This run uses the ASAP7 PDK with modified .lib files. The gates' delay, capacitance and power values were changed, so the results differ from those of the original ASAP7. The other PDK files (.lef, .gds, wire RC) are unchanged.

<file path="config.mk">
export PLATFORM = asap7
export DESIGN_NAME = fetch_unit
export DESIGN_NICKNAME = d
export VERILOG_FILES = /design/src/rtl/fetch_unit.sv
export SDC_FILE = /design/constraint.sdc
export NUM_CORES = 1
export LEC_CHECK = 0
export ABC_CLOCK_PERIOD_IN_PS = 620
export BC_NLDM_LIB_FILES = /design/modified/asap7sc7p5t_AO_RVT_FF_nldm_211120.lib /design/modified/asap7sc7p5t_INVBUF_RVT_FF_nldm_220122.lib /design/modified/asap7sc7p5t_OA_RVT_FF_nldm_211120.lib /design/modified/asap7sc7p5t_SIMPLE_RVT_FF_nldm_211120.lib /design/modified/asap7sc7p5t_SEQ_RVT_FF_nldm_220123.lib
export BUFFER_PORTS_ARGS = -buffer_cell BUFx2_ASAP7_75t_R
export CORE_ASPECT_RATIO = 1.2
export CORE_MARGIN = 0.5
export CORE_UTILIZATION = 55
export CORNER = BC
export CTS_CLUSTER_DIAMETER = 25
export CTS_CLUSTER_SIZE = 8
export DETAILED_ROUTE_END_ITERATION = 12
export PLACE_DENSITY = 0.85
export SYNTH_ARGS = -nofsm -noshare
export SYNTH_HDL_FRONTEND = slang
export SYNTH_SLANG_ARGS = --single-unit
</file>
<file path="constraint.sdc">
# times in ps, capacitances in fF
create_clock -name clk -period 620 [get_ports clk]
set_input_delay 155 -clock clk [delete_from_list [all_inputs] [get_ports clk]]
set_output_delay 155 -clock clk [all_outputs]
set_load 0.5 [all_outputs]
</file>
<file path="src/rtl/fetch_unit.sv">
// Instruction-fetch front end: issues word fetches to a variable-latency memory,
// queues in-order responses for decode and squashes stale responses after a redirect.
module fetch_unit #(
  parameter int                    DATA_WIDTH      = 32,
  parameter logic [DATA_WIDTH-1:0] RESET_PC        = '0,
  parameter int                    QUEUE_DEPTH     = 4,
  parameter int                    MAX_OUTSTANDING = 2
) (
  input  logic                  clk,
  input  logic                  rst_n,
  output logic                  imem_req_o,
  output logic [DATA_WIDTH-1:0] imem_addr_o,
  input  logic                  imem_ready_i,
  input  logic                  imem_rvalid_i,
  input  logic [DATA_WIDTH-1:0] imem_rdata_i,
  input  logic                  redirect_i,
  input  logic [DATA_WIDTH-1:0] redirect_pc_i,
  output logic                  instr_valid_o,
  output logic [DATA_WIDTH-1:0] instr_o,
  output logic [DATA_WIDTH-1:0] instr_pc_o,
  output logic [DATA_WIDTH-1:0] instr_pc_plus_4_o,
  input  logic                  instr_ready_i
);

  localparam int PTR_W = $clog2(QUEUE_DEPTH);
  localparam int CNT_W = $clog2(QUEUE_DEPTH + 1);
  localparam int SUM_W = CNT_W + 1;
  localparam int INF_W = $clog2(MAX_OUTSTANDING + 1);
  localparam logic [DATA_WIDTH-1:0] NOP_INSTR  = DATA_WIDTH'(32'h0000_0013);
  localparam logic [DATA_WIDTH-1:0] WORD_STEP  = DATA_WIDTH'(4);
  localparam logic [DATA_WIDTH-1:0] ALIGN_MASK = ~DATA_WIDTH'(3);

  typedef enum logic {IDLE, FETCH} state_t;

  state_t                  state_reg;
  logic [DATA_WIDTH-1:0]   fetch_pc_reg;
  logic [DATA_WIDTH-1:0]   ret_pc_reg;
  logic [PTR_W-1:0]        head_reg;
  logic [PTR_W-1:0]        tail_reg;
  logic [CNT_W-1:0]        count_reg;
  logic [INF_W-1:0]        inflight_reg;
  logic [INF_W-1:0]        drop_reg;
  logic [DATA_WIDTH-1:0]   q_instr [QUEUE_DEPTH];
  logic [DATA_WIDTH-1:0]   q_pc    [QUEUE_DEPTH];

  logic                    fetching;
  logic [SUM_W-1:0]        credit_sum;
  logic                    accept;
  logic                    resp;
  logic                    redirect;
  logic                    keep;
  logic                    pop;
  logic [INF_W-1:0]        inflight_next;
  logic [DATA_WIDTH-1:0]   redirect_target;

  // Credits count both queued and in-flight words so a response always has a slot,
  // even one that will later be dropped.
  assign fetching        = (state_reg == FETCH);
  assign credit_sum      = SUM_W'(count_reg) + SUM_W'(inflight_reg);
  assign imem_req_o      = fetching && (credit_sum < SUM_W'(QUEUE_DEPTH))
                           && (inflight_reg < INF_W'(MAX_OUTSTANDING));
  assign imem_addr_o     = fetch_pc_reg & ALIGN_MASK;
  assign accept          = imem_req_o & imem_ready_i;
  assign resp            = fetching & imem_rvalid_i;
  assign redirect        = fetching & redirect_i;
  assign keep            = resp & (drop_reg == '0) & ~redirect;
  assign pop             = instr_valid_o & instr_ready_i & ~redirect;
  assign inflight_next   = inflight_reg + INF_W'(accept) - INF_W'(resp);
  assign redirect_target = redirect_pc_i & ALIGN_MASK;

  assign instr_valid_o     = (count_reg != '0);
  assign instr_o           = instr_valid_o ? q_instr[head_reg] : NOP_INSTR;
  assign instr_pc_o        = instr_valid_o ? q_pc[head_reg] : ret_pc_reg;
  assign instr_pc_plus_4_o = instr_pc_o + WORD_STEP;

  always_ff @(posedge clk) begin
    if (!rst_n) begin
      state_reg    <= IDLE;
      fetch_pc_reg <= RESET_PC;
      ret_pc_reg   <= RESET_PC;
      head_reg     <= '0;
      tail_reg     <= '0;
      count_reg    <= '0;
      inflight_reg <= '0;
      drop_reg     <= '0;
    end else begin
      state_reg <= FETCH;
      if (fetching) begin
        inflight_reg <= inflight_next;
        if (redirect) begin
          // Everything still in flight belongs to the old path and must be squashed.
          fetch_pc_reg <= redirect_target;
          ret_pc_reg   <= redirect_target;
          head_reg     <= '0;
          tail_reg     <= '0;
          count_reg    <= '0;
          drop_reg     <= inflight_next;
        end else begin
          if (accept)
            fetch_pc_reg <= fetch_pc_reg + WORD_STEP;
          if (resp && (drop_reg != '0))
            drop_reg <= drop_reg - INF_W'(1);
          if (keep) begin
            tail_reg   <= tail_reg + PTR_W'(1);
            ret_pc_reg <= ret_pc_reg + WORD_STEP;
          end
          if (pop)
            head_reg <= head_reg + PTR_W'(1);
          count_reg <= count_reg + CNT_W'(keep) - CNT_W'(pop);
        end
      end
    end
  end

  always_ff @(posedge clk) begin
    if (rst_n && keep) begin
      q_instr[tail_reg] <= imem_rdata_i;
      q_pc[tail_reg]    <= ret_pc_reg;
    end
  end

  always_ff @(posedge clk) begin
    if (rst_n && fetching) begin
      assert (!(imem_rvalid_i && (inflight_reg == '0)));
      assert (drop_reg <= inflight_reg);
    end
  end

endmodule

</file>
<file path="asap7_excerpts/config.mk">
# Some lines of asap7/config.mk
# The design's config.mk overrides what is set with ?=.
export DONT_USE_CELLS          = *x1p*_ASAP7* *xp*_ASAP7*
export DONT_USE_CELLS          += SDF* ICG*
export MIN_ROUTING_LAYER       ?= M2
export MIN_CLK_ROUTING_LAYER   ?= M4
export MAX_ROUTING_LAYER       ?= M7
</file>
<file path="asap7_excerpts/tech.lef">
# Some lines of asap7/lef/asap7_tech_1x_201209.lef
LAYER M1
  TYPE ROUTING ;
  DIRECTION VERTICAL ;
  PITCH 0.036 ;
  WIDTH 0.018 ;
END M1
LAYER M2
  TYPE ROUTING ;
  DIRECTION HORIZONTAL ;
  WIDTH 0.018 ;
  PITCH 0.045 0.036 ;
END M2
LAYER M3
  TYPE ROUTING ;
  DIRECTION VERTICAL ;
  PITCH 0.036 ;
  WIDTH 0.018 ;
END M3
LAYER M4
  TYPE ROUTING ;
  DIRECTION HORIZONTAL ;
  PITCH 0.048 ;
  WIDTH 0.024 ;
END M4
LAYER M5
  TYPE ROUTING ;
  DIRECTION VERTICAL ;
  PITCH 0.048 ;
  WIDTH 0.024 ;
END M5
LAYER M6
  TYPE ROUTING ;
  DIRECTION HORIZONTAL ;
  PITCH 0.064 ;
  WIDTH 0.032 ;
END M6
LAYER M7
  TYPE ROUTING ;
  DIRECTION VERTICAL ;
  PITCH 0.064 ;
  WIDTH 0.032 ;
  TYPE ROUTING ;
  DIRECTION VERTICAL ;
END M7
# Some lines of asap7/lef/asap7sc7p5t_28_R_1x_220121a.lef
SITE asap7sc7p5t
  CLASS CORE ;
  SIZE 0.054 BY 0.270 ;
END asap7sc7p5t
</file>
<file path="asap7_excerpts/setRC.tcl">
# Some lines of asap7/setRC.tcl
# kohm/um and fF/um, for estimates until the routed wires are extracted.
set_layer_rc -layer M2 -resistance 4.62311E-02 -capacitance 1.84542E-01
set_layer_rc -layer M3 -resistance 3.63251E-02 -capacitance 1.53955E-01
set_layer_rc -layer M4 -resistance 2.03083E-02 -capacitance 1.89434E-01
set_layer_rc -layer M5 -resistance 1.93005E-02 -capacitance 1.71593E-01
set_layer_rc -layer M6 -resistance 1.18619E-02 -capacitance 1.76146E-01
set_layer_rc -layer M7 -resistance 1.25311E-02 -capacitance 1.47030E-01
set_wire_rc -signal -resistance 3.23151E-02 -capacitance 1.73323E-01
set_wire_rc -clock -resistance 5.13971E-02 -capacitance 1.44549E-01
</file>
<file path="asap7_excerpts/modified/cells.lib">
/* modified .lib (not the original values) */
/* An excerpt, not the whole library; the values are the modified ones that the flow read. Cells:
   for some kinds of gate, the type with the most total area after synthesis of run 1. Some cells of
   the worst setup path after synthesis of run 1 are included. Delay tables are given for some arcs
   of that path, cut to the rows and columns near its slews and loads. Of an arc's conditions, only
   those that set its delay on the path are kept. The other tables are samples, cut to their first
   index points. Units and nominal conditions, the same in each file, are given once. Other cells,
   attributes and tables are omitted. */
/* /design/modified/asap7sc7p5t_AO_RVT_FF_nldm_211120.lib (modified) */
library (asap7sc7p5t_AO_RVT_FF_nldm_211120) {
  delay_model : table_lookup;
  capacitive_load_unit (1,ff);
  leakage_power_unit : "1pW";
  time_unit : "1ps";
  voltage_unit : "1V";
  nom_voltage : 0.77;
  lu_table_template (delay_template_7x7_x1) {
    variable_1 : input_net_transition;
    variable_2 : total_output_net_capacitance;
  }
  cell (AO21x1_ASAP7_75t_R) {
    area : 0.08748;
    leakage_power () {
      value : 88.5763;
    }
    pin (Y) {
      direction : output;
      function : "(A1 * A2) + (B)";
      timing () {
        related_pin : "A1";
        timing_sense : positive_unate;
        timing_type : combinational;
        cell_rise (delay_template_7x7_x1) {
          index_1 ("5, 10, 20");
          index_2 ("0.72, 1.44");
          values ( \
            "10.4597, 12.3893", \
            "11.2044, 13.1372", \
            "12.4375, 14.4056" \
          );
        }
      }
    }
    pin (A1) {
      direction : input;
      capacitance : 0.688209;
    }
    pin (A2) {
      direction : input;
      capacitance : 0.703932;
    }
    pin (B) {
      direction : input;
      capacitance : 0.704254;
    }
  }
}
/* /design/modified/asap7sc7p5t_INVBUF_RVT_FF_nldm_220122.lib (modified) */
library (asap7sc7p5t_INVBUF_RVT_FF_nldm_211120) {
  lu_table_template (delay_template_7x7_x1) {
    variable_1 : input_net_transition;
    variable_2 : total_output_net_capacitance;
  }
  cell (BUFx2_ASAP7_75t_R) {
    area : 0.0729;
    leakage_power () {
      value : 94.8067;
    }
    pin (Y) {
      direction : output;
      function : "A";
    }
    pin (A) {
      direction : input;
      capacitance : 0.634746;
    }
  }
  cell (BUFx3_ASAP7_75t_R) {
    area : 0.08748;
    pin (Y) {
      direction : output;
      function : "A";
      timing () {
        related_pin : "A";
        timing_sense : positive_unate;
        timing_type : combinational;
        cell_rise (delay_template_7x7_x1) {
          index_1 ("10, 20");
          index_2 ("5.76, 11.52");
          values ( \
            "16.2512, 21.1338", \
            "18.7628, 23.6058" \
          );
        }
      }
    }
    pin (A) {
      direction : input;
      capacitance : 0.762864;
    }
  }
  cell (INVx1_ASAP7_75t_R) {
    area : 0.04374;
    leakage_power () {
      value : 30.9854;
    }
    pin (Y) {
      direction : output;
      function : "!A";
      timing () {
        related_pin : "A";
        timing_sense : negative_unate;
        timing_type : combinational;
        cell_rise (delay_template_7x7_x1) {
          index_1 ("5, 10, 20");
          index_2 ("0.72, 1.44, 2.88");
          values ( \
            "4.68473, 6.46604, 9.95413", \
            "6.01789, 7.98289, 11.4553", \
            "7.90457, 10.5147, 14.6276" \
          );
        }
      }
    }
    pin (A) {
      direction : input;
      capacitance : 0.970877;
    }
  }
}
/* /design/modified/asap7sc7p5t_OA_RVT_FF_nldm_211120.lib (modified) */
library (asap7sc7p5t_OA_RVT_FF_nldm_211120) {
  lu_table_template (delay_template_7x7_x1) {
    variable_1 : input_net_transition;
    variable_2 : total_output_net_capacitance;
  }
  power_lut_template (power_template_7x7_x1) {
    variable_1 : input_transition_time;
    variable_2 : total_output_net_capacitance;
  }
  cell (OA21x2_ASAP7_75t_R) {
    area : 0.10206;
    leakage_power () {
      value : 91.1626;
    }
    pin (Y) {
      direction : output;
      function : "(A1 * B) + (A2 * B)";
      internal_power () {
        related_pin : "B";
        when : "(!A1 * A2)";
        rise_power (power_template_7x7_x1) {
          index_1 ("5, 10");
          index_2 ("1.44, 2.88, 5.76");
          values ( \
            "0.413457, 0.432591, 0.453913", \
            "0.402222, 0.420086, 0.442541" \
          );
        }
      }
    }
    pin (A1) {
      direction : input;
      capacitance : 0.760579;
    }
    pin (A2) {
      direction : input;
      capacitance : 0.797643;
    }
    pin (B) {
      direction : input;
      capacitance : 0.782675;
    }
  }
  cell (OA31x2_ASAP7_75t_R) {
    area : 0.2187;
    pin (Y) {
      direction : output;
      function : "(A1 * B1) + (A2 * B1) + (A3 * B1)";
      timing () {
        related_pin : "A1";
        timing_sense : positive_unate;
        timing_type : combinational;
        cell_rise (delay_template_7x7_x1) {
          index_1 ("10, 20");
          index_2 ("1.44, 2.88, 5.76");
          values ( \
            "24.3893, 27.4422, 32.524", \
            "27.6149, 30.653, 35.7131" \
          );
        }
      }
    }
    pin (A1) {
      direction : input;
      capacitance : 1.20154;
    }
    pin (A2) {
      direction : input;
      capacitance : 1.20683;
    }
    pin (A3) {
      direction : input;
      capacitance : 1.42519;
    }
    pin (B1) {
      direction : input;
      capacitance : 0.684082;
    }
  }
}
/* /design/modified/asap7sc7p5t_SIMPLE_RVT_FF_nldm_211120.lib (modified) */
library (asap7sc7p5t_SIMPLE_RVT_FF_nldm_250407) {
  lu_table_template (delay_template_7x7) {
    variable_1 : input_net_transition;
    variable_2 : total_output_net_capacitance;
  }
  power_lut_template (power_template_7x7) {
    variable_1 : input_transition_time;
    variable_2 : total_output_net_capacitance;
  }
  cell (AND2x2_ASAP7_75t_R) {
    area : 0.08748;
    cell_leakage_power : 97.7868;
    leakage_power () {
      value : 97.7868;
    }
    pin (Y) {
      direction : output;
      function : "(A * B)";
    }
    pin (A) {
      direction : input;
      capacitance : 0.537251;
    }
    pin (B) {
      direction : input;
      capacitance : 0.54816;
    }
  }
  cell (AND4x1_ASAP7_75t_R) {
    area : 0.10206;
    pin (Y) {
      direction : output;
      function : "(A * B * C * D)";
      timing () {
        related_pin : "D";
        timing_sense : positive_unate;
        timing_type : combinational;
        cell_rise (delay_template_7x7) {
          index_1 ("10, 20, 40");
          index_2 ("0.72, 1.44, 2.88");
          values ( \
            "30.9926, 35.0308, 41.8012", \
            "32.4488, 36.4864, 43.2516", \
            "34.4593, 38.5969, 45.4735" \
          );
        }
      }
    }
    pin (A) {
      direction : input;
      capacitance : 0.62471;
    }
    pin (B) {
      direction : input;
      capacitance : 0.583166;
    }
    pin (C) {
      direction : input;
      capacitance : 0.581505;
    }
    pin (D) {
      direction : input;
      capacitance : 0.598553;
    }
  }
  cell (FAx1_ASAP7_75t_R) {
    area : 0.20412;
    cell_leakage_power : 133.796;
    leakage_power () {
      value : 133.796;
    }
    pin (CON) {
      direction : output;
      function : "(!A * !B) + (!A * !CI) + (!B * !CI)";
      timing () {
        related_pin : "A";
        timing_sense : negative_unate;
        timing_type : combinational;
        cell_rise (delay_template_7x7) {
          index_1 ("5, 10, 20");
          index_2 ("0.72, 1.44, 2.88");
          values ( \
            "14.0461, 17.826, 25.3027", \
            "15.4004, 19.193, 26.6919", \
            "17.8778, 21.6702, 29.188" \
          );
        }
      }
    }
    pin (SN) {
      direction : output;
      function : "(A * B * !CI) + (A * !B * CI) + (!A * B * CI) + (!A * !B * !CI)";
    }
    pin (A) {
      direction : input;
      capacitance : 2.65626;
    }
    pin (B) {
      direction : input;
      capacitance : 2.91457;
    }
    pin (CI) {
      direction : input;
      capacitance : 2.14668;
    }
  }
  cell (NAND2x1_ASAP7_75t_R) {
    area : 0.08748;
    cell_leakage_power : 63.5298;
    leakage_power () {
      value : 63.5298;
    }
    pin (Y) {
      direction : output;
      function : "(!A) + (!B)";
      timing () {
        related_pin : "A";
        timing_sense : negative_unate;
        timing_type : combinational;
        cell_rise (delay_template_7x7) {
          index_1 ("5, 10");
          index_2 ("0.72, 1.44");
          values ( \
            "8.45288, 10.6353", \
            "10.2394, 12.4349" \
          );
        }
      }
      internal_power () {
        related_pin : "B";
        rise_power (power_template_7x7) {
          index_1 ("5, 10, 20");
          index_2 ("0.72, 1.44, 2.88");
          values ( \
            "0.284891, 0.311478, 0.335805", \
            "0.259838, 0.282905, 0.309735", \
            "0.25098, 0.26478, 0.283293" \
          );
        }
      }
    }
    pin (A) {
      direction : input;
      capacitance : 1.02503;
    }
    pin (B) {
      direction : input;
      capacitance : 1.02652;
    }
  }
  cell (NOR2x1_ASAP7_75t_R) {
    area : 0.08748;
    cell_leakage_power : 39.4507;
    leakage_power () {
      value : 39.4507;
    }
    pin (Y) {
      direction : output;
      function : "(!A * !B)";
      timing () {
        related_pin : "A";
        timing_sense : negative_unate;
        timing_type : combinational;
        cell_rise (delay_template_7x7) {
          index_1 ("5, 10");
          index_2 ("0.72, 1.44");
          values ( \
            "6.31528, 8.07355", \
            "7.44964, 9.26403" \
          );
        }
      }
    }
    pin (A) {
      direction : input;
      capacitance : 1.11123;
    }
    pin (B) {
      direction : input;
      capacitance : 1.12627;
    }
  }
  cell (OR3x1_ASAP7_75t_R) {
    area : 0.08748;
    cell_leakage_power : 85.9119;
    leakage_power () {
      value : 85.9119;
    }
    pin (Y) {
      direction : output;
      function : "(A) + (B) + (C)";
      timing () {
        related_pin : "A";
        timing_sense : positive_unate;
        timing_type : combinational;
        cell_rise (delay_template_7x7) {
          index_1 ("5, 10");
          index_2 ("0.72, 1.44");
          values ( \
            "10.0854, 12.1868", \
            "11.5061, 13.6102" \
          );
        }
      }
    }
    pin (A) {
      direction : input;
      capacitance : 0.634084;
    }
    pin (B) {
      direction : input;
      capacitance : 0.594791;
    }
    pin (C) {
      direction : input;
      capacitance : 0.62688;
    }
  }
  cell (TIELOx1_ASAP7_75t_R) {
    area : 0.04374;
    cell_leakage_power : 1.01739;
    leakage_power () {
      value : 1.01739;
    }
    pin (L) {
      direction : output;
      function : "0";
    }
  }
  cell (XNOR2x2_ASAP7_75t_R) {
    area : 0.16038;
    cell_leakage_power : 125.036;
    leakage_power () {
      value : 125.036;
    }
    pin (Y) {
      direction : output;
      function : "(A * B) + (!A * !B)";
    }
    pin (A) {
      direction : input;
      capacitance : 1.29869;
    }
    pin (B) {
      direction : input;
      capacitance : 1.21721;
    }
  }
  cell (XOR2x1_ASAP7_75t_R) {
    area : 0.17496;
    pin (Y) {
      direction : output;
      function : "(A * !B) + (!A * B)";
      timing () {
        related_pin : "B";
        timing_sense : positive_unate;
        timing_type : combinational;
        when : "!A";
        cell_rise (delay_template_7x7) {
          index_1 ("10, 20, 40");
          index_2 ("0.72, 1.44");
          values ( \
            "22.0225, 24.894", \
            "24.8872, 27.8696", \
            "29.2326, 32.1917" \
          );
        }
      }
    }
    pin (A) {
      direction : input;
      capacitance : 2.04054;
    }
    pin (B) {
      direction : input;
      capacitance : 2.0363;
    }
  }
}
/* /design/modified/asap7sc7p5t_SEQ_RVT_FF_nldm_220123.lib (modified) */
library (asap7sc7p5t_SEQ_RVT_FF_nldm_220123) {
  lu_table_template (delay_template_7x7) {
    variable_1 : input_net_transition;
    variable_2 : total_output_net_capacitance;
  }
  power_lut_template (passive_power_template_7x1) {
    variable_1 : input_transition_time;
  }
  cell (DFFHQNx1_ASAP7_75t_R) {
    area : 0.2916;
    leakage_power () {
      value : 185.359;
    }
    pin (QN) {
      direction : output;
      function : "IQN";
      timing () {
        related_pin : "CLK";
        timing_sense : non_unate;
        timing_type : rising_edge;
        cell_rise (delay_template_7x7) {
          index_1 ("5, 10");
          index_2 ("2.88, 5.76, 11.52");
          values ( \
            "51.0395, 61.9794, 81.1294", \
            "52.8866, 63.8512, 83.0168" \
          );
        }
      }
    }
    pin (CLK) {
      direction : input;
      capacitance : 0.50113;
      internal_power () {
        when : "(!D * !QN)";
        fall_power (passive_power_template_7x1) {
          index_1 ("5, 10, 20");
          values ( \
            "1.02191, 1.01366, 1.00632" \
          );
        }
      }
    }
    pin (D) {
      direction : input;
      capacitance : 0.596496;
    }
    ff (IQN,IQNN) {
      clocked_on : "CLK";
      next_state : "!D";
    }
  }
}
</file>
# results with the modified .lib
* After elaboration in Yosys (flattened, before gate mapping)
Memories as Yosys holds them, arrays and structs flattened. A register that Yosys moved wholly into a read port is not among the register bits.
Cells that the tools add are included.
** Storage, ports and cells
- Word-level logic and storage cells :: 66
- Memories kept :: 2
- Bits in read-only memories :: 0
- Bits in writable memories :: 256
- Latch bits :: 0
- Bits of input ports :: 70
- Register bits after elaboration :: 76
- Output and inout bits :: 130
** Operators by class
- Divide/modulo/power cells :: 0
- Multiplexer cells :: 20
- Equality and inequality tests :: 0
- Bitwise gates (word level) :: 8
- Add/sub/neg operators :: 11
- Multiply operators :: 0
- Magnitude comparators :: 2
- Reductions and logical operators :: 15
- Shift-type cells :: 0
** Memory list
- q_instr :: words 4, width 32, read ports 1, clocked after memory_dff 1, write ports 1, line 43 : logic [DATA_WIDTH-1:0] q_instr [QUEUE_DEPTH];
- q_pc :: words 4, width 32, read ports 1, clocked after memory_dff 1, write ports 1, line 44 : logic [DATA_WIDTH-1:0] q_pc [QUEUE_DEPTH];
** Operator list (count)
- $mux 32 :: 6
- $add 32x3->32 const B :: 3
- $mux 2 :: 10
- $reduce_bool 2->1 :: 5
- $reduce_and 2->1 :: 4
- $and 1x1->1 :: 7
- $add 2x1->2 const B :: 2
- $add 3x2->4 :: 1
- $logic_and 1x1->1 :: 4
- $lt 4x3->1 const B :: 1
- $add 3x1->3 :: 1
- $mux 1 :: 3
- $mux 3 :: 1
- $reduce_bool 3->1 :: 1
- $sub 3x1->3 :: 1
- $add 2x1->2 :: 1
- $logic_not 2->1 :: 1
- $lt 2x2->1 const B :: 1
- $sub 2x1->2 :: 1
- $sub 2x1->2 const B :: 1
- $not 1->1 :: 1

* Longest topological paths before layout
Gate-level depths: netlist of run 1.
- Depth after elaboration :: 8
- Gate-level depth with buffers :: 12

* Worst setup path before layout of run 1
OpenSTA, ideal clock, no wires.
- Path type :: reg2out
- From :: register count_reg[0]
- To :: output instr_pc_plus_4_o[31]
- Data required time :: 465.0 ps
- Setup slack :: 112.1 ps
- Buffers on the path :: 4
- Stages on the path, launching flop included :: 12
- Arrival time :: 352.9 ps
- Cell sequence :: DFFHQNx1 AND3x1 BUFx6f BUFx6f OA31x2 AND4x1 AND4x1 BUFx3 AND3x1 BUFx3 AND4x1 XOR2x1
** Between the ends
- Cells in the longest elaborated chain, start to end :: 3
** Ends and longest elaborated chain
- start: declaration :: line 40 : logic [CNT_W-1:0] count_reg;
- start signal: assignment :: line 109 : count_reg <= count_reg + CNT_W'(keep) - CNT_W'(pop);
- $reduce_bool 3->1 :: line 71 : assign instr_valid_o = (count_reg != '0);
- $mux 32 :: line 73 : assign instr_pc_o = instr_valid_o ? q_pc[head_reg] : ret_pc_reg;
- net instr_pc_o[11] :: line 20 : output logic [DATA_WIDTH-1:0] instr_pc_o,
- $add 32x3->32 :: line 74 : assign instr_pc_plus_4_o = instr_pc_o + WORD_STEP;
- end: declaration :: line 21 : output logic [DATA_WIDTH-1:0] instr_pc_plus_4_o,
The timed path passes the listed nets, and every way through them passes these cells.

* Cells and area after synthesis of run 1, for the excerpt's cell types
** Instances and area
- DFFHQNx1 :: count 322, total area 93.895 µm²
- NAND2x1 :: count 248, total area 21.695 µm²
- OA21x2 :: count 149, total area 15.207 µm²
- AO21x1 :: count 173, total area 15.134 µm²
- BUFx2 :: count 158, total area 11.518 µm²
- AND2x2 :: count 116, total area 10.148 µm²
- INVx1 :: count 179, total area 7.829 µm²
- XNOR2x2 :: count 48, total area 7.698 µm²
- NOR2x1 :: count 77, total area 6.736 µm²
- OR3x1 :: count 52, total area 4.549 µm²
- OA31x2 :: count 18, total area 3.937 µm²
- AND4x1 :: count 12, total area 1.225 µm²
- BUFx3 :: count 7, total area 0.612 µm²
- XOR2x1 :: count 3, total area 0.525 µm²
- FAx1 :: count 1, total area 0.204 µm²
- TIELOx1 :: count 1, total area 0.044 µm²
- other types (17) :: count 376, total area 41.801 µm²
- all cells :: count 1940, total area 242.757 µm²

* Cell delays on the worst setup path before layout of run 1
OpenSTA, ideal clock, no wires.
** Start of the path
- Path type :: reg2out
- Clock arrival at the launching flip-flop :: 0.0 ps
** Arcs
- DFFHQNx1 :: arc CLK -> QN, edge in and out rise -> rise, input transition 0.0 ps, fanout 6, load 5.56 fF, cell delay 59.4 ps
- AND3x1 :: arc B -> Y, edge in and out rise -> rise, input transition 49.1 ps, fanout 1, load 1.47 fF, cell delay 36.3 ps
- BUFx6f :: arc A -> Y, edge in and out rise -> rise, input transition 19.9 ps, fanout 8, load 9.03 fF, cell delay 17.1 ps
- BUFx6f :: arc A -> Y, edge in and out rise -> rise, input transition 11.7 ps, fanout 10, load 10.87 fF, cell delay 16.1 ps
- OA31x2 :: arc A1 -> Y, edge in and out rise -> rise, input transition 13.2 ps, fanout 5, load 3.81 fF, cell delay 30.1 ps
- AND4x1 :: arc D -> Y, edge in and out rise -> rise, input transition 18.2 ps, fanout 2, load 1.62 fF, cell delay 37.1 ps
- AND4x1 :: arc D -> Y, edge in and out rise -> rise, input transition 22.2 ps, fanout 1, load 0.76 fF, cell delay 32.9 ps
- BUFx3 :: arc A -> Y, edge in and out rise -> rise, input transition 15.1 ps, fanout 7, load 5.83 fF, cell delay 17.6 ps
- AND3x1 :: arc C -> Y, edge in and out rise -> rise, input transition 13.7 ps, fanout 1, load 0.76 fF, cell delay 25.8 ps
- BUFx3 :: arc A -> Y, edge in and out rise -> rise, input transition 13.5 ps, fanout 7, load 6.23 fF, cell delay 17.5 ps
- AND4x1 :: arc B -> Y, edge in and out rise -> rise, input transition 14.4 ps, fanout 1, load 2.04 fF, cell delay 37.8 ps
- XOR2x1 :: arc B -> Y, edge in and out rise -> rise, input transition 25.8 ps, fanout 1, load 0.50 fF, cell delay 25.2 ps
** At the end point
- Arrival time :: 352.9 ps
- Data required time :: 465.0 ps
- Setup slack :: 112.1 ps

# results with the modified .lib
==> flow_summary.yaml, run 1 <==
sta:
  worst_slew_pin_slew_ps: 131.9
  fmax_mhz: 1604
  finClkSkew_ps: 9.958
  setup_viol_count_final: 1
  timing.final.crit_share: 1.006
  hold_violations: 0
  timing.final.max_slew_violations: 0
  final.setup.worst_slack_ps: -3.620
  holdWs_ps: 42.52
  rsz0062_at_grt: "yes"
  max-slew-margin-rel: 0.5877
  finalSetupTns_ps: -3.620
  period_minus_slack_ps: 623.6
clock_tree:
  numCtsBuffers: 46
  cts-root-buf: "BUFx8"
  cts.clk_slew.worst_paths_ps: 7
  postCtsHoldBufs: 0
  tritoncts: "built"
  clockBufferDepth: 3
  cts_num_sinks: 322
  clk_latency_ps: 68
  htree_levels: 2
power:
  peakVddDrop_uv: 3833
  power.total_w: 0.003034
  leakage_nw: 198.7
  power.density_nw_per_um2: 11190
floorplan:
  die_height_um: 24.01
  num_rows: 85
  initial_core_util: 0.5533
  die_area_um2: 484.6
  fp.coreArea_um2: 438.7
  die_w_um: 20.18
  io_pins: 200
detailed_routing:
  vias_per_cell: 7.635
  drcViolationCount: 0
  wl_per_cell_um: 2.216
  dr.pass1.iters: 4
  wl_m3_um: 2514
  m4RoutedLength_um: 522
  wl_um: 4970
  initialDrtViolationCount: 386
  vias: 17125
  dr.max_layer_used: "M5"
  wl_m2_um: 1798
  ant_nets: 0
yosys:
  yosysWarnings: 1
  syn_area_um2: 242.8
  ys_seq_area_frac: 0.3868
  netlist_instances: 1940
  syn_avg_cell_area_um2: 0.1251
  synth_area_leaders: "DFFHQNx1 39%, NAND2x1 8.9%, OA21x2 6.3%"
  synth_top_area_share: 0.3868
  synth_largest_area_cell: "DFFHQNx1"
  synth_seq_cells: 322
  synth_cell_type_count: 33
job:
  max_cap_viol_count: 0
status:
  violations: "negative setup slack"
  outcome: "finished, violations left"
final_layout:
  reg_top3: "q_instr (128), q_pc (120)"
  nets: 2132
  fillers: 2072
  final_cell_mix: "319 x DFFHQNx1, 246 x NAND2x1, 201 x BUFx2"
  area_growth_syn_to_layout_pct: 11.75
  multiInputGateArea_um2: 129.2
  antenna_cells: 0
  seq_area_um2: 93.95
  finish.utilization: 0.6184
  final_common_cell: "DFFHQNx1"
  layout-drive-gt1-share: 0.3874
  regMostFlops: "q_instr"
  largest_reg_flops: 128
worst_setup_path:
  cp-start-kind: "register"
  worstPathArrival_ps: 469
  end_kind: "output pin"
  crit_path_max_fanout: 45
  cp_data_required_time_ps: 465
  crit_type: "register to output pin"
grt:
  grt_pass1_wl_um: 7775
  grt_start_max_net_pins: 82
  gr-total-overflow: 0
  grt_pass1_vias: 16041
  grt.total_usage: 0.1212
placed_design:
  place_congestion: 0.5490
  port_buffers: 191
  pre_cts_ws_ps: 52.23
  hpwl_um: 3252
worst_hold_path:
  hold_class: "register to register"
per-stage QoR:
stage	cell area (um^2)	std cells
6_report	271.3	2243
5_1_grt	271.3	2243
4_1_cts	270.7	2240
3_5_place_dp	254.2	2178
3_3_place_gp	254.2	2178
2_1_floorplan	243.0	1945
cell usage after synthesis (all sizes together):
cell type  instances
OR3               52
OR5                4
XNOR2             48
OR4               27
AOI221             1
AND3             111
AND5               2
AO211              4
AO32               2
INV              179
AND4              12
OA31              18
XOR2              24
OR2               11
AO221              2
OA211            127
NAND2            248
FA                 1
AND2             116
NOR3               2
AO21             173
TIELO              1
BUF              168
NOR2              77
DFFHQN           322
AO22               5
OAI21              9
OA21             149
AOI21             45
path summary, 6_finish.rpt:
path                    start               endpoint  slack [ps]  cells past startpoint
hold / removal    q_pc[0][19]            q_pc[0][19]          43                      1
setup reg to reg     fetching         q_instr[0][11]         189                      9
hold reg to reg   q_pc[0][19]            q_pc[0][19]          43                      1
setup / recovery     register  instr_pc_plus_4_o[31]          -4                     11
per-layer routing:
metal / vias to the layer above / global-route usage
M6: 0 / 0
M4: 142 / 0.02246
M2: 9242 / 0.2834
M5: 0 / 0.02528
M3: 1070 / 0.2555
M1: 6671 / -
M7: - / 0
layout make-up:
type / instances / share of cell area
clock buffer: 60 / 0.05955
inverter: 179 / 0.02886
multi-input combinational: 1270 / 0.4761
sequential: 322 / 0.3463
tap: 170 / 0.01827
tie: 6 / 0.0009674
timing repair buffer: 236 / 0.06992
logic make-up after synthesis:
| group | count (synthesis) | share of synthesized area |
|---|---|---|
| buffers and inverters | 347 | 0.08402 |
| flip-flops | 322 | 0.3868 |
| AO/OA/AOI/OAI | 535 | 0.2377 |
| XOR/XNOR | 72 | 0.04775 |
| other | 1 | 0.0001802 |
| AND/OR/NAND/NOR | 662 | 0.2427 |
| adder cells (fa/ha/maj) | 1 | 0.0008408 |
critical path, stage by stage, from the launching register on:
cell	delay (ps)
DFFHQNx3	66
BUFx6f	23
BUFx10	26
NAND2x1	20
OA211x2	26
OA31x2	28
AND3x1	32
AND2x2	28
AND3x1	31
AND4x1	40
XOR2x1	26
BUFx2	15
report_power, final:
| group | internal (W) | switching, W |
|---|---|---|
| Sequential | 0.00134 | 0.0000783 |
| Combinational | 0.000360 | 0.000170 |
| Clock | 0.000737 | 0.000352 |
| Total | 0.00243 | 0.000601 |
timing repair:
item / CTS / global route
gates resized for setup: 5 / 6
endpoints found under the setup margin: 7 / 7
pin swaps: 1 / 2
setup buffers: 2 / 3
cloned: 0 / 0
Note: power is estimated with default switching activity, not from simulation.
==> run 2: changes to the inputs <==
--- a/config.mk
+++ b/config.mk
@@ -15,7 +15,8 @@
 export CTS_CLUSTER_DIAMETER = 25
 export CTS_CLUSTER_SIZE = 8
 export DETAILED_ROUTE_END_ITERATION = 12
-export PLACE_DENSITY = 0.85
+export PLACE_DENSITY = 0.75
+export SKIP_LAST_GASP = 1
 export SYNTH_ARGS = -nofsm -noshare
 export SYNTH_HDL_FRONTEND = slang
 export SYNTH_SLANG_ARGS = --single-unit
# results with the modified .lib
==> flow_summary.yaml, run 2 (synthesis gave the netlist of run 1 again) <==
floorplan:
  die_height_um: 24.01
  die_area_um2: 484.6
  io_pins: 200
  initial_core_util: 0.5533
  fp.coreArea_um2: 438.7
  die_w_um: 20.18
  num_rows: 85
sta:
  timing.final.max_slew_violations: 0
  final.setup.worst_slack_ps: -3.026
  worst_slew_pin_slew_ps: 170.4
  fmax_mhz: 1605
  max-slew-margin-rel: 0.4674
  setup_viol_count_final: 1
  holdWs_ps: 42.63
  finClkSkew_ps: 6.856
  period_minus_slack_ps: 623.0
  hold_violations: 0
  timing.final.crit_share: 1.005
final_layout:
  seq_area_um2: 93.97
  antenna_cells: 0
  area_growth_syn_to_layout_pct: 11.62
  regMostFlops: "q_instr"
  stdcell_count: 2245
  nets: 2136
  multiInputGateArea_um2: 129.0
  final_common_cell: "DFFHQNx1"
  fillers: 2331
  largest_reg_flops: 128
  finish.utilization: 0.6176
  final_cell_mix: "318 x DFFHQNx1, 247 x NAND2x1, 199 x BUFx2"
  layout-drive-gt1-share: 0.3880
  reg_top3: "q_instr (128), q_pc (120)"
worst_setup_path:
  endpoint: "instr_pc_plus_4_o[31]"
  r2r_start: "count_reg[0]"
  reg2reg_setup_slack_ps: 203
  cp-start-kind: "register"
  r2r_end: "count_reg[2]"
  crit_type: "register to output pin"
  cp_data_required_time_ps: 465
  ff2ff_path_depth: 11
  crit_path_max_fanout: 74
  end_kind: "output pin"
  worstPathArrival_ps: 468
job:
  max_cap_viol_count: 0
detailed_routing:
  vias_per_cell: 7.466
  initialDrtViolationCount: 398
  dr.max_layer_used: "M5"
  m4RoutedLength_um: 498
  drcViolationCount: 0
  dr.pass1.iters: 4
  wl_m3_um: 2491
  vias: 16762
  ant_nets: 0
  wl_per_cell_um: 2.220
  wl_um: 4984
  wl_m2_um: 1877
status:
  violations: "negative setup slack"
  outcome: "finished, violations left"
power:
  peakVddDrop_uv: 4347
  combinationalPowerShare: 0.176
  p_int_w: 0.002393
  pwr-share-seq: 0.471
  p_switching_w: 0.0006074
  leakage_nw: 197.4
  p_clk_frac: 0.353
  switching_share: 0.2024
  power.density_nw_per_um2: 11070
grt:
  grt_pass1_wl_um: 7804
  gr-total-overflow: 0
  grt_pass1_vias: 15701
  grt_start_max_net_pins: 75
  grt.total_usage: 0.1226
worst_hold_path:
  hold_class: "register to register"
  holdPathStages: 1
clock_tree:
  htree_levels: 2
  cts_num_sinks: 322
  cts.clk_slew.worst_paths_ps: 7
  tritoncts: "built"
  cts-root-buf: "BUFx8"
  numCtsBuffers: 46
  clockBufferDepth: 3
  clk_latency_ps: 69
placed_design:
  place_congestion: 0.5384
  port_buffers: 191
  dp_cells: 2178
  hpwl_um: 3222
-- run 2: timing repair --
action	4_1_cts	5_1_grt
pin swaps	0	8
resized for setup	7	7
hold endpoints to repair	0	0
endpoints found under the setup margin	9	7
hold buffers	0	0
setup buffers	0	9
-- run 2: power by group through the flow --
| stage | logic, W | clock network, W | registers [W] |
|---|---|---|---|
| finish | 0.000529 | 0.00106 | 0.00141 |
| global route | 0.000548 | 0.00110 | 0.00142 |
| CTS | 0.000529 | 0.00107 | 0.00141 |
| detailed placement | 0.000527 | 0 | 0.00143 |
| global placement | 0.000523 | 0 | 0.00143 |
| floorplan | 0.000475 | 0 | 0.00142 |
-- run 2: final cells by class --
type	count	area share
tie cells	6	0.0009685
flip-flops and latches	322	0.3468
inverters	179	0.02889
clock inverters	3	0.003551
multi-input cells	1270	0.4761
repair buffers	240	0.06990
well taps	170	0.01829
clock buffers	55	0.05553
-- run 2: critical path, cell delays in order, from the launching register on --
cell,delay (ps)
DFFHQNx3,60
BUFx4f,26
BUFx12f,22
NAND2x1,22
OA211x2,26
OA31x2,29
AND3x1,34
AND2x2,29
AND3x1,31
AND4x1,40
XOR2x1,26
BUFx2,15
-- run 2: layer usage --
layer / vias up / GRT usage
M1: 6677 / -
M2: 9019 / 0.2839
M3: 931 / 0.2559
M4: 135 / 0.03252
M5: 0 / 0.02224
M6: 0 / 0
M7: - / 0
-- run 2: how the worst min path moves through the flow --
stage | startpoint | to | slack [ps]
final | q_pc[0][12] | q_pc[0][12] | 43
after global routing | q_pc[0][2] | q_pc[0][2] | 43
after CTS | q_pc[0][2] | q_pc[0][2] | 43
after detailed placement | q_pc[0][19] | q_pc[0][19] | 43
after global placement | q_pc[0][12] | q_pc[0][12] | 42
after floorplan | q_pc[0][10] | q_pc[0][10] | 41
-- run 2: per-stage QoR --
step | total power [W] | instance area, um^2 | worst slack (ps) | setup TNS [ps]
after floorplan | 0.001898 | 243.0 | 112.1 | 0
after global placement | 0.001956 | 253.8 | 51.73 | 0
after detailed placement | 0.001961 | 253.8 | 51.15 | 0
after CTS | 0.003007 | 270.0 | -2.044 | -2.044
after global routing | 0.003060 | 271.0 | -2.326 | -2.326
final | 0.003001 | 271.0 | -3.026 | -3.026
==> run 3: changes to the inputs <==
--- a/config.mk
+++ b/config.mk
@@ -7,7 +7,6 @@
 export LEC_CHECK = 0
 export ABC_CLOCK_PERIOD_IN_PS = 620
 export BC_NLDM_LIB_FILES = /design/modified/asap7sc7p5t_AO_RVT_FF_nldm_211120.lib /design/modified/asap7sc7p5t_INVBUF_RVT_FF_nldm_220122.lib /design/modified/asap7sc7p5t_OA_RVT_FF_nldm_211120.lib /design/modified/asap7sc7p5t_SIMPLE_RVT_FF_nldm_211120.lib /design/modified/asap7sc7p5t_SEQ_RVT_FF_nldm_220123.lib
-export BUFFER_PORTS_ARGS = -buffer_cell BUFx2_ASAP7_75t_R
 export CORE_ASPECT_RATIO = 1.2
 export CORE_MARGIN = 0.5
 export CORE_UTILIZATION = 55
@@ -15,7 +14,8 @@
 export CTS_CLUSTER_DIAMETER = 25
 export CTS_CLUSTER_SIZE = 8
 export DETAILED_ROUTE_END_ITERATION = 12
-export PLACE_DENSITY = 0.75
+export DONT_BUFFER_PORTS = 1
+export PLACE_DENSITY = 0.71
 export SKIP_LAST_GASP = 1
 export SYNTH_ARGS = -nofsm -noshare
 export SYNTH_HDL_FRONTEND = slang
# results with the modified .lib
==> flow_summary.yaml, run 3 (synthesis gave the netlist of run 1 again) <==
status:
  outcome: "finished, violations left"
  violations: "negative setup slack"
power:
  peakVddDrop_uv: 3947
  power.total_w: 0.002960
  leakage_nw: 184.7
  power.density_nw_per_um2: 11570
worst_hold_path:
  hold_class: "register to register"
  holdPathStages: 1
placed_design:
  placed_area_um2: 239.4
  port_buffers: 0
  place_congestion: 0.5535
  hpwl_um: 3125
floorplan:
  die_height_um: 24.01
  die_w_um: 20.18
  io_pins: 200
  initial_core_util: 0.5533
  die_area_um2: 484.6
  num_rows: 85
  fp.coreArea_um2: 438.7
sta:
  timing.final.max_slew_violations: 0
  fmax_mhz: 1589
  finClkSkew_ps: 5.889
  timing.final.crit_share: 1.015
  final.setup.worst_slack_ps: -9.221
  setup_viol_count_final: 1
  worst_slew_pin_slew_ps: 195.6
  period_minus_slack_ps: 629.2
  max-slew-margin-rel: 0.3887
  hold_violations: 0
final_layout:
  fillers: 2270
  area_growth_syn_to_layout_pct: 5.363
  nets: 1934
  largest_reg_flops: 128
  final_cell_mix: "318 x DFFHQNx1, 247 x NAND2x1, 178 x INVx1"
  fin_area_um2: 255.8
  final_common_cell: "DFFHQNx1"
  regMostFlops: "q_instr"
  multiInputGateArea_um2: 129.0
  reg_top3: "q_instr (128), q_pc (120)"
  seq_area_um2: 93.97
  layout-drive-gt1-share: 0.3219
  antenna_cells: 0
clock_tree:
  cts-root-buf: "BUFx8"
  numCtsBuffers: 46
  postCtsHoldBufs: 0
  tritoncts: "built"
  cts_num_sinks: 322
  clk_latency_ps: 67
  clockBufferDepth: 3
  htree_levels: 2
  cts.clk_slew.worst_paths_ps: 7
detailed_routing:
  initialDrtViolationCount: 297
  drcViolationCount: 0
  vias_per_cell: 7.917
  wl_per_cell_um: 2.420
  vias: 16175
  wl_um: 4945
  dr.pass1.iters: 3
  ant_nets: 0
worst_setup_path:
  ff2ff_path_depth: 9
  cp_data_required_time_ps: 465
  worstPathArrival_ps: 474
  crit_type: "register to output pin"
  crit_path_max_fanout: 81
  end_kind: "output pin"
  cp-start-kind: "register"
grt:
  grt.total_usage: 0.1214
  gr-total-overflow: 0
  grt_pass1_vias: 14864
  grt_start_max_net_pins: 82
  grt_pass1_wl_um: 7643
job:
  max_cap_viol_count: 0
==> run 3: cell count changes in the layout (fill, tap and decap cells not counted), moves of 2 or more <==
| cell | delta |
|---|---|
| BUFx2 | -190 |
| BUFx3 | -11 |
| BUFx4f | -2 |
| BUFx6f | +3 |
==> run 3: metal layers <==
layer / up-vias / global-route usage / wire, um / share of wire
M4: 150 / 0.03759 / 505 / 0.10
M1: 6274 / - / - / -
M7: - / 0 / 0 / 0
M3: 921 / 0.2536 / 2447 / 0.49
M6: 0 / 0 / 0 / 0
M2: 8826 / 0.2761 / 1874 / 0.38
M5: 4 / 0.02207 / 118 / 0.024
==> run 3: final cells by class <==
type / instances / share of cell area
Clock buffer: 57 / 0.06037
Clock inverter: 1 / 0.001254
Inverter: 179 / 0.03067
Multi-Input combinational cell: 1270 / 0.5043
Sequential cell: 322 / 0.3674
Tap cell: 170 / 0.01938
Tie cell: 6 / 0.001026
Timing Repair Buffer: 38 / 0.01562
==> run 3: worst max-delay path, cell delays in order, from the launching register on <==
cell,delay [ps]
DFFHQNx3,69
BUFx6f,27
BUFx3,78
AND2x2,47
AO21x1,15
OA211x2,25
AOI21x1,16
AND4x1,43
XOR2x1,26
==> run 3: worst paths after layout <==
| kind | slack, ps | to | start |
|---|---|---|---|
| hold / removal | 43 | q_pc[0][30] | q_pc[0][30] |
| hold reg to reg | 43 | q_pc[0][30] | q_pc[0][30] |
| setup reg to reg | 217 | q_instr[0][3] | fetching |
| setup / recovery | -9 | instr_pc_plus_4_o[31] | register |
==> run 3: through the flow <==
stage	cells	TNS, ps	hold slack, ps	setup WS [ps]	util
after floorplan	1945	0	41.46	112.1	-
after CTS	2039	0	42.80	3.338	0.5820
after global routing	2043	-0.03217	43.01	-0.03217	0.5830
final	2043	-9.221	42.55	-9.221	0.5830
after detailed placement	1980	0	42.53	40.05	0.5456
after global placement	1980	0	42.21	45.08	0.5456
==> run 3: where the power goes <==
part,switching (W),leakage [nW],internal [W]
Clock,0.000354,16.8,0.000708
Sequential,0.0000787,61.0,0.00134
Combinational,0.000150,107,0.000334
Total,0.000583,185,0.00238
==> run 3: what timing repair did <==
item,in CTS,in global routing
pin swaps,0,4
gates resized for setup,5,2
gates cloned,0,0
endpoints found under the setup margin,11,5
hold endpoints to repair,0,0
setup buffers,1,4
